## src/rtl/cnt5_step_decoder.sv

```systemverilog
// Receive-side decoder for the mod-5 up/down count code: classifies each sampled
// transition, accumulates a signed position and latches a fault after repeated bad samples.
module cnt5_step_decoder #(
    parameter int unsigned POS_W   = 8,
    parameter int unsigned ERR_MAX = 3
) (
    input  logic             clk,
    input  logic             rb,
    input  logic             in_vld,
    input  logic [2:0]       cnt_in,
    input  logic             clr_err,
    output logic             step_up,
    output logic             step_dn,
    output logic             step_bad,
    output logic [POS_W-1:0] pos,
    output logic             locked,
    output logic             err
);

    localparam int unsigned CntW = $clog2(ERR_MAX + 1);
    localparam logic [CntW-1:0] BadLast = CntW'(ERR_MAX - 1);
    localparam logic [CntW-1:0] CntOne  = CntW'(1);
    localparam logic [POS_W-1:0] PosOne = POS_W'(1);

    typedef enum logic [1:0] {StSeed, StTrack, StFault} state_e;

    state_e            state_q, state_d;
    logic [2:0]        prev_q, prev_d;
    logic [CntW-1:0]   bad_cnt_q, bad_cnt_d;
    logic [POS_W-1:0]  pos_q, pos_d;
    logic              up_q, up_d;
    logic              dn_q, dn_d;
    logic              bad_q, bad_d;

    logic       code_legal;
    logic [2:0] code_up;
    logic [2:0] code_dn;
    logic       bad_inc;

    assign code_legal = (cnt_in <= 3'd4);
    assign code_up    = (prev_q == 3'd4) ? 3'd0 : prev_q + 3'd1;
    assign code_dn    = (prev_q == 3'd0) ? 3'd4 : prev_q - 3'd1;

    always_comb begin
        state_d   = state_q;
        prev_d    = prev_q;
        bad_cnt_d = bad_cnt_q;
        pos_d     = pos_q;
        up_d      = 1'b0;
        dn_d      = 1'b0;
        bad_d     = 1'b0;
        bad_inc   = 1'b0;

        unique case (state_q)
            StSeed: begin
                if (in_vld) begin
                    if (code_legal) begin
                        prev_d    = cnt_in;
                        bad_cnt_d = '0;
                        state_d   = StTrack;
                    end else begin
                        bad_d   = 1'b1;
                        bad_inc = 1'b1;
                    end
                end
            end
            StTrack: begin
                if (in_vld) begin
                    if (!code_legal) begin
                        bad_d   = 1'b1;
                        bad_inc = 1'b1;
                    end else if (cnt_in == prev_q) begin
                        bad_cnt_d = '0;
                    end else if (cnt_in == code_up) begin
                        up_d      = 1'b1;
                        pos_d     = pos_q + PosOne;
                        prev_d    = cnt_in;
                        bad_cnt_d = '0;
                    end else if (cnt_in == code_dn) begin
                        dn_d      = 1'b1;
                        pos_d     = pos_q - PosOne;
                        prev_d    = cnt_in;
                        bad_cnt_d = '0;
                    end else begin
                        // Skip of two: resync the reference to the new code.
                        bad_d   = 1'b1;
                        prev_d  = cnt_in;
                        bad_inc = 1'b1;
                    end
                end
            end
            StFault: begin
                if (clr_err) begin
                    state_d   = StSeed;
                    bad_cnt_d = '0;
                end
            end
            default: state_d = StSeed;
        endcase

        if (bad_inc) begin
            bad_cnt_d = bad_cnt_q + CntOne;
            if (bad_cnt_q == BadLast) begin
                state_d = StFault;
            end
        end

        // A clear coincident with a sample wins over escalation on that edge.
        if (clr_err && (state_q != StFault)) begin
            bad_cnt_d = '0;
            if (state_d == StFault) begin
                state_d = state_q;
            end
        end
    end

    always_ff @(posedge clk) begin
        if (rb) begin
            state_q   <= StSeed;
            prev_q    <= 3'd0;
            bad_cnt_q <= '0;
            pos_q     <= '0;
            up_q      <= 1'b0;
            dn_q      <= 1'b0;
            bad_q     <= 1'b0;
        end else begin
            state_q   <= state_d;
            prev_q    <= prev_d;
            bad_cnt_q <= bad_cnt_d;
            pos_q     <= pos_d;
            up_q      <= up_d;
            dn_q      <= dn_d;
            bad_q     <= bad_d;
        end
    end

    assign step_up  = up_q;
    assign step_dn  = dn_q;
    assign step_bad = bad_q;
    assign pos      = pos_q;
    assign locked   = (state_q == StTrack);
    assign err      = (state_q == StFault);

endmodule

```

## config.mk

```make
export PLATFORM = asap7
export DESIGN_NAME = cnt5_step_decoder
export DESIGN_NICKNAME = d
export VERILOG_FILES = /design/src/rtl/cnt5_step_decoder.sv
export SDC_FILE = /design/constraint.sdc
export NUM_CORES = 1
export LEC_CHECK = 0
export BUFFER_PORTS_ARGS = -buffer_cell BUFx2_ASAP7_75t_R
export CORE_MARGIN = 2
export CORE_UTILIZATION = 50
export CORNER = WC
export CTS_BUF_LIST = BUFx4_ASAP7_75t_R
export DETAILED_ROUTE_END_ITERATION = 10
export PLACE_DENSITY_LB_ADDON = 0.25
export SLEW_MARGIN = 15
export SYNTH_ARGS = -nofsm -noshare
export SYNTH_HDL_FRONTEND = slang
export SYNTH_SLANG_ARGS = --single-unit
```

## constraint.sdc

```tcl
# times in ps, capacitances in fF
create_clock -name clk -period 636 [get_ports clk]
set_input_delay 31.8 -clock clk [delete_from_list [all_inputs] [get_ports clk]]
set_output_delay 31.8 -clock clk [all_outputs]
set_load 2 [all_outputs]
```

==> impl_metrics.json, run 1 <==
{
  "clk_pin_slew_ps": 33,
  "end_kind": "register",
  "layoutNonFillerInstCount": 231,
  "h-tree-depth": 1,
  "arrival_ps": 693,
  "cts_tree": "done",
  "whs_path_depth": 3,
  "core_um2": 39.2,
  "synth-simple-area-share": 0.298,
  "crit_fanout": 8,
  "dieArea_um2": 108,
  "hp-class": "in -> reg",
  "power.density_nw_per_um2": 2740,
  "rsz0062_at_grt": "false",
  "final-seq-area_um2": 5.25,
  "period_minus_slack_ps": 620,
  "synth_fa_ha_area_frac": 0.0100,
  "io_buffers": 19,
  "numCtsBuffers": 3,
  "grt_max_degree": 14,
  "clockRootBuffer": "BUFx4",
  "startpoint": "prev_q[0]$_SDFFE_PP0P_",
  "reg2reg_from": "prev_q[0]$_SDFFE_PP0P_",
  "synthCells": 174,
  "hpwl_um": 285,
  "grt_pass1_wl_um": 599,
  "setup_tns_ps": 0,
  "seq_area_frac_synth": 0.258,
  "clock_sinks": 18,
  "nFillCells": 236,
  "initial_core_util": 0.518,
  "grtUsageTotal": 0.0410,
  "r2r_cells": 11,
  "via_per_inst": 6.39,
  "synth_top_cell_area_share": 0.258,
  "synth_xor_area_frac": 0.0717,
  "synth_comb_area_leader": "simple AND/OR/NAND/NOR gates",
  "vias": 1477,
  "die_y_um": 10.4,
  "criticalPathCategory": "reg -> reg",
  "min_from": "rb",
  "ys_types": 36,
  "netlist_area_um2": 20.3,
  "ys_ff_latch": 18,
  "drv_slew": 0,
  "worst_hold_slack_ps": 12.6,
  "routed_wl_um": 356,
  "avgSynthCellArea_um2": 0.117,
  "final_nets": 194,
  "p_leak_nw": 291,
  "status": "complete, no violations",
  "antenna_left": 0,
  "fin_util": 0.566,
  "synth.largest_area_cell": "DFFHQNx1",
  "cts.path.max_buffers": 2,
  "ir_drop_mv": 1.09,
  "cts_setup_buffers": 0,
  "fmax_mhz": 1610,
  "yosys-top-cells-area": "DFFHQNx1 26%, OA211x2 5.7%, INVx1 5.6%",
  "drt_first_pass_iters": 4,
  "finClkSkew_ps": 3.68,
  "drc": 0,
  "worstMarginPinSlew_ps": 141,
  "finalSetupViolations": 0,
  "synth_nets": 182,
  "gp_congestion": 0.476,
  "final_hold_viol_count": 0,
  "grt_pass1_vias": 1362,
  "maxSlewHeadroom": 0.558,
  "layout-drive-gt1-share": 0.368,
  "yosys_warnings": 1,
  "fin_crit_sh": 0.976,
  "drt-initial-drc-count": 16,
  "worstSkewPairLatency_ps": 74,
  "area_delta_synth_final_pct": 9.32,
  "synth_compound_area_frac": 0.222,
  "worst-endpoint-required_ps": 708,
  "gr-total-overflow": 0,
  "drt-wirelength-per-cell_um": 1.54,
  "die_w_um": 10.4,
  "num_io_pins": 20,
  "place_inst": 225,
  "multi_input_area_um2": 12.2,
  "diodes": 0,
  "row_count": 23,
  "maxCapViolCount": 0,
  "worst_setup_path_start_kind": "register"
}
## power by group
group	switching (mW)	internal (mW)	leakage, nW	total (mW)
logic	0.00782	0.00813	238	0.0162
clock network	0.00866	0.00700	5.66	0.0157
registers	0.00140	0.0276	46.8	0.0290
total	0.0179	0.0427	291	0.0609
## cell families after synthesis
kind of cell / count (synthesis)
compound gates: 39
fa+ha+maj: 1
flops: 18
simple gates: 62
xor+xnor: 9
buf+inv: 45
## synthesized netlist by cell type
master / instances
OR3x1: 8
AOI211x1: 1
OA211x2: 10
AO21x1: 8
FAx1: 1
XOR2x2: 3
AND5x1: 3
NAND3x1: 1
BUFx6f: 4
XNOR2x2: 5
OA33x2: 1
DFFHQNx1: 18
BUFx3: 2
OAI22x1: 1
AO221x1: 1
AND3x1: 7
OR5x1: 1
XOR2x1: 1
INVx4: 1
BUFx2: 12
AO21x2: 1
AOI21x1: 7
AO32x1: 1
AND4x1: 6
NOR2x1: 8
AND2x2: 7
NAND2x2: 1
INVx1: 26
OR2x2: 4
AO211x2: 1
OAI21x1: 3
OA21x2: 4
OR4x1: 4
NOR3x1: 2
NAND2x1: 9
OR2x6: 1
## layout make-up
| class | count | share of cell area |
|---|---|---|
| Clock buffer | 3 | 0.0138 |
| Clock inverter | 1 | 0.00262 |
| Inverter | 27 | 0.0551 |
| Multi-Input combinational cell | 111 | 0.550 |
| Sequential cell | 18 | 0.236 |
| Tap cell | 46 | 0.0604 |
| Timing Repair Buffer | 25 | 0.0820 |
## path summary, 6_finish.rpt
check	endpoint	slack, ps
hold / removal	pos[5]$_SDFFE_PP0P_	13
hold reg to reg	bad_cnt_q[1]$_SDFFE_PP0P_	100
setup reg to reg	pos[6]$_SDFFE_PP0P_	16
setup / recovery	pos[6]$_SDFFE_PP0P_	16
## flip-flops by register name, summed over array words and instances, names as in the netlist
name	cells
pos	8
prev_q	3
bad_cnt_q	2
state_q	2
step_bad	1
step_dn	1
step_up	1
## metal layers
| metal | up-vias | track usage | routed length (µm) |
|---|---|---|---|
| M6 | 0 | 0 | 0 |
| M1 | 604 | - | - |
| M4 | 15 | 0.0155 | 33 |
| M7 | - | 0 | 0 |
| M3 | 89 | 0.0780 | 169 |
| M2 | 769 | 0.0938 | 142 |
| M5 | 0 | 0.0118 | 9 |
## metrics by stage
| stage | total power [mW] | cell area [µm²] | setup WS (ps) |
|---|---|---|---|
| after global routing | 0.0629 | 22.2 | 4.75 |
| after detailed placement | 0.0461 | 21.7 | 21.7 |
| after CTS | 0.0613 | 22.2 | 18.0 |
| final | 0.0609 | 22.2 | 15.6 |
| after global placement | 0.0459 | 21.7 | 33.8 |
| after floorplan | 0.0453 | 20.3 | 36.3 |
## repair_timing
| item | 4_1_cts | 5_1_grt |
|---|---|---|
| hold buffers | 2 | 0 |
| endpoints found under the hold margin | 4 | 0 |
| endpoints found under the setup margin | 0 | 0 |
| resized for setup | 0 | 0 |
## critical path, stage by stage (launching register included)
cell and delay (ps):
DFFHQNx1 124, OR2x6 58, OA33x2 57, AO21x1 45
NAND2x2 31, INVx4 19, FAx1 59, AND5x1 73
AND3x1 37, OA21x2 32, XNOR2x2 52, AND2x2 29
## placed cells by master (no fill, tap or decap), types with 2 or more instances in the layout
cell type	netlist	final
NAND2x1	9	9
NOR2x1	8	8
DFFHQNx1	18	18
AO21x1	8	8
INVx1	26	26
BUFx2	12	25
OR4x1	4	4
AOI21x1	7	7
AND5x1	3	3
AND2x2	7	7
AND3x1	7	7
XNOR2x2	5	5
XOR2x2	3	3
OR3x1	8	8
NOR3x1	2	2
OA21x2	4	4
OAI21x1	3	3
OA211x2	10	10
BUFx4	0	3
OR2x2	4	4
AND4x1	6	6
No activity file was read; power rests on OpenSTA's default activity.
==> inputs of run 2 (changes only) <==
Settings changed: PLACE_DENSITY_LB_ADDON 0.25 to 0.2.
==> impl_metrics.json, run 2 (synthesis gave the netlist of run 1 again) <==
{
  "io_buffers": 19,
  "worst-endpoint-required_ps": 708,
  "clockRootBuffer": "BUFx4",
  "die_y_um": 10.4,
  "drt-wirelength-per-cell_um": 1.55,
  "grt_max_degree": 14,
  "finalSetupViolations": 0,
  "maxSlewHeadroom": 0.563,
  "die_w_um": 10.4,
  "hpwl_um": 284,
  "finClkSkew_ps": 3.91,
  "core_um2": 39.2,
  "p_total_mw": 0.0601,
  "grt_pass1_wl_um": 588,
  "ctsHoldBuffers": 2,
  "criticalPathCategory": "reg -> reg",
  "largest_reg_flops": 8,
  "fmax_mhz": 1630,
  "row_count": 23,
  "routed_wl_um": 357,
  "diodes": 0,
  "worstMarginPinSlew_ps": 140,
  "initial_core_util": 0.518,
  "dieArea_um2": 108,
  "dr_wl_m4_um": 23,
  "period_minus_slack_ps": 615,
  "hp-class": "in -> reg",
  "place_inst": 225,
  "grt_pass1_vias": 1369,
  "final_cell_mix": "26 x INVx1, 25 x BUFx2, 18 x DFFHQNx1",
  "area_delta_synth_final_pct": 9.04,
  "placed_area_um2": 21.7,
  "drt_first_pass_iters": 2,
  "grt_util_m2": 0.0876,
  "p_leak_nw": 290,
  "numCtsBuffers": 3,
  "ctsResizeCount": 0,
  "cts.path.max_buffers": 2,
  "clock_sinks": 18,
  "via_per_inst": 6.39,
  "worst_hold_slack_ps": 13.8,
  "busiest_layer": "M2",
  "setup_tns_ps": 0,
  "crit_fanout": 8,
  "final_nets": 194,
  "drv_slew": 0,
  "cts_tree": "done",
  "final_cell_area_um2": 22.2,
  "grt_util_m4": 0.0137,
  "grtUsagem3": 0.0848,
  "m2Wirelength_um": 147,
  "fin_crit_sh": 0.967,
  "power.density_nw_per_um2": 2710,
  "nFillCells": 242,
  "worstSkewPairLatency_ps": 73,
  "h-tree-depth": 1,
  "ir_drop_mv": 0.973,
  "wl_m3_um": 179,
  "layout-drive-gt1-share": 0.364,
  "num_io_pins": 20,
  "gr-total-overflow": 0,
  "antenna_left": 0,
  "vias": 1469,
  "clk_pin_slew_ps": 32,
  "layoutNonFillerInstCount": 230,
  "arrival_ps": 687,
  "drc": 0,
  "maxCapViolCount": 0,
  "status": "complete, no violations",
  "grtUsageTotal": 0.0410,
  "final_hold_viol_count": 0,
  "gp_congestion": 0.503,
  "layout.cells.most_common": "INVx1",
  "worst_setup_path_start_kind": "register",
  "end_kind": "register",
  "cts_setup_buffers": 0,
  "drt-initial-drc-count": 45,
  "rsz0062_at_grt": "false"
}
## run 2: cell types whose count changed in the layout (fill, tap and decap cells not counted)
cell / delta
INVx2: -1
## run 2: path summary, 6_finish.rpt
kind         slack [ps]  depth (start not counted)                         to                      start
max reg2reg          21                         11        pos[6]$_SDFFE_PP0P_     prev_q[0]$_SDFFE_PP0P_
min reg2reg         101                          2  bad_cnt_q[1]$_SDFFE_PP0P_  bad_cnt_q[1]$_SDFFE_PP0P_
min                  14                          3        pos[2]$_SDFFE_PP0P_                         rb
max                  21                         11        pos[6]$_SDFFE_PP0P_     prev_q[0]$_SDFFE_PP0P_
## run 2: final cells by class
cell class              instances  area (µm²)  area share
multi-input cells             111        12.2       0.551
flip-flops and latches         18        5.25       0.237
repair buffers                 25        1.82      0.0822
well taps                      46        1.34      0.0605
inverters                      27        1.22      0.0553
clock buffers                   3       0.306      0.0138
## run 2: metal layers
| metal | vias up | share of wire |
|---|---|---|
| M2 | 786 | 0.41 |
| M4 | 12 | 0.064 |
| M7 | - | 0 |
| M5 | 0 | 0.022 |
| M6 | 0 | 0 |
| M1 | 602 | - |
| M3 | 69 | 0.50 |
## run 2: stage by stage
stage	setup WS, ps	util
after global routing	4.07	0.565
final	20.8	0.565
after global placement	33.1	0.553
after floorplan	36.3	-
after CTS	23.3	0.565
after detailed placement	25.3	0.553
## run 2: power breakdown
group | leakage, nW | switching (mW) | internal (mW)
sequential | 46.8 | 0.00139 | 0.0276
combinational | 238 | 0.00792 | 0.00813
clock | 4.95 | 0.00806 | 0.00669
total | 290 | 0.0174 | 0.0424
## run 2: worst max-delay path: stages, from the launching register on
cell      delay, ps
DFFHQNx1        122
OR2x6            59
OA33x2           56
AO21x1           46
NAND2x2          32
INVx4            18
FAx1             57
AND5x1           72
AND3x1           38
OA21x2           32
XNOR2x2          51
AND2x2           29
==> inputs of run 3 (changes only) <==
--- a/config.mk
+++ b/config.mk
@@ -12,5 +12,5 @@
 export CTS_BUF_LIST = BUFx4_ASAP7_75t_R
 export DETAILED_ROUTE_END_ITERATION = 10
-export PLACE_DENSITY_LB_ADDON = 0.2
+export PLACE_DENSITY = 0.75
 export SLEW_MARGIN = 15
 export SYNTH_ARGS = -nofsm -noshare
==> constraint.sdc (replaced) <==
# times in ps, capacitances in fF
create_clock -name clk -period 636 [get_ports clk]
set_input_delay 31.8 -clock clk [delete_from_list [all_inputs] [get_ports clk]]
set_output_delay 31.8 -clock clk [all_outputs]
set_load 1 [all_outputs]
==> impl_metrics.json, run 3 (synthesis gave the netlist of run 1 again) <==
{
  "gr-total-overflow": 0,
  "diodes": 0,
  "rsz0062_at_grt": "false",
  "dieArea_um2": 108,
  "layoutNonFillerInstCount": 230,
  "hpwl_um": 286,
  "routed_wl_um": 356,
  "cts.path.max_buffers": 2,
  "row_count": 23,
  "drc": 0,
  "placed_area_um2": 21.7,
  "worst_slack_ps": 17.5,
  "die_w_um": 10.4,
  "final_cell_area_um2": 22.2,
  "cts_setup_buffers": 0,
  "via_per_inst": 6.36,
  "dp_slack_ps": 23.5,
  "initial_core_util": 0.518,
  "timing.rr.end": "pos[6]$_SDFFE_PP0P_",
  "place_inst": 225,
  "crit_fanout": 8,
  "p_total_mw": 0.0597,
  "hp-class": "in -> reg",
  "drt-wirelength-per-cell_um": 1.55,
  "gp_congestion": 0.494,
  "clockRootBuffer": "BUFx4",
  "maxCapViolCount": 0,
  "final_cell_mix": "26 x INVx1, 25 x BUFx2, 18 x DFFHQNx1",
  "ctsResizeCount": 0,
  "cts_tree": "done",
  "clock_sinks": 18,
  "worstMarginPinSlew_ps": 136,
  "final_hold_viol_count": 0,
  "finalSetupViolations": 0,
  "fmax_mhz": 1620,
  "vias": 1462,
  "worstSkewPairLatency_ps": 72,
  "p_leak_nw": 290,
  "worst-endpoint-required_ps": 706,
  "die_y_um": 10.4,
  "setup_tns_ps": 0,
  "h-tree-depth": 1,
  "arrival_ps": 689,
  "numCtsBuffers": 3,
  "clk_pin_slew_ps": 31,
  "startpoint": "prev_q[0]$_SDFFE_PP0P_",
  "rrSetupSlack_ps": 17,
  "final_nets": 194,
  "status": "complete, no violations",
  "io_buffers": 19,
  "antenna_left": 0,
  "power.density_nw_per_um2": 2690,
  "layout.cells.most_common": "INVx1",
  "grt_pass1_wl_um": 612,
  "grt_pass1_vias": 1387,
  "reg2reg_from": "prev_q[0]$_SDFFE_PP0P_",
  "min_from": "rb",
  "whs_path_depth": 3,
  "grtUsageTotal": 0.0414,
  "largest_reg_flops": 8,
  "num_io_pins": 20,
  "holdPathEnd": "step_bad$_SDFF_PP0_",
  "layout-drive-gt1-share": 0.364,
  "maxSlewHeadroom": 0.574,
  "criticalPathCategory": "reg -> reg",
  "worst_setup_path_start_kind": "register",
  "r2r_cells": 11,
  "drt-initial-drc-count": 27,
  "period_minus_slack_ps": 619,
  "drt_first_pass_iters": 2,
  "ir_drop_mv": 1.01,
  "fin_crit_sh": 0.973,
  "core_um2": 39.2,
  "grt_max_degree": 14,
  "end_kind": "register",
  "drv_slew": 0,
  "area_delta_synth_final_pct": 9.04,
  "finClkSkew_ps": 3.54
}
==> run 3: worst max-delay path, cell delays in order (launching register included) <==
cell      delay [ps]
DFFHQNx1         122
OR2x6             58
OA33x2            57
AO21x1            46
NAND2x2           31
INVx4             18
FAx1              58
AND5x1            73
AND3x1            39
OA21x2            33
XNOR2x2           52
AND2x2            29
==> run 3: how the worst max path moves through the flow <==
stage                     slack [ps]                  end  cells past startpoint
after floorplan                   36  pos[6]$_SDFFE_PP0P_                     13
after global placement            34  pos[6]$_SDFFE_PP0P_                     11
after global routing               5  pos[6]$_SDFFE_PP0P_                     11
after detailed placement          23  pos[6]$_SDFFE_PP0P_                     11
final                             17  pos[6]$_SDFFE_PP0P_                     11
after CTS                         21  pos[6]$_SDFFE_PP0P_                     11
==> run 3: per-layer routing <==
metal / track usage / up-vias / wire [µm]
M1: - / 602 / -
M2: 0.0931 / 783 / 149
M3: 0.0836 / 68 / 175
M4: 0.0140 / 9 / 23
M5: 0.00836 / 0 / 7
M6: 0 / 0 / 0
M7: 0 / - / 0
==> run 3: layout make-up <==
cell class,instances,area (µm²)
Fill cell,220,17.1
Multi-Input combinational cell,111,12.2
Clock buffer,3,0.306
Sequential cell,18,5.25
Timing Repair Buffer,25,1.82
Tap cell,46,1.34
Inverter,27,1.22
==> run 3: stage by stage <==
step	util	hold slack [ps]
finish	0.565	14.9
global route	0.565	15.9
CTS	0.565	14.6
detailed placement	0.553	73.4
global placement	0.553	74.6
floorplan	-	46.7
==> run 3: what timing repair did <==
item	CTS	global route
hold buffers	2	0
hold endpoints to repair	4	0
endpoints found under the setup margin	0	0
==> run 3: report_power, final <==
| part | internal, mW | total, mW | switching (mW) |
|---|---|---|---|
| combinational | 0.00813 | 0.0161 | 0.00774 |
| clock | 0.00668 | 0.0146 | 0.00787 |
| sequential | 0.0276 | 0.0290 | 0.00136 |
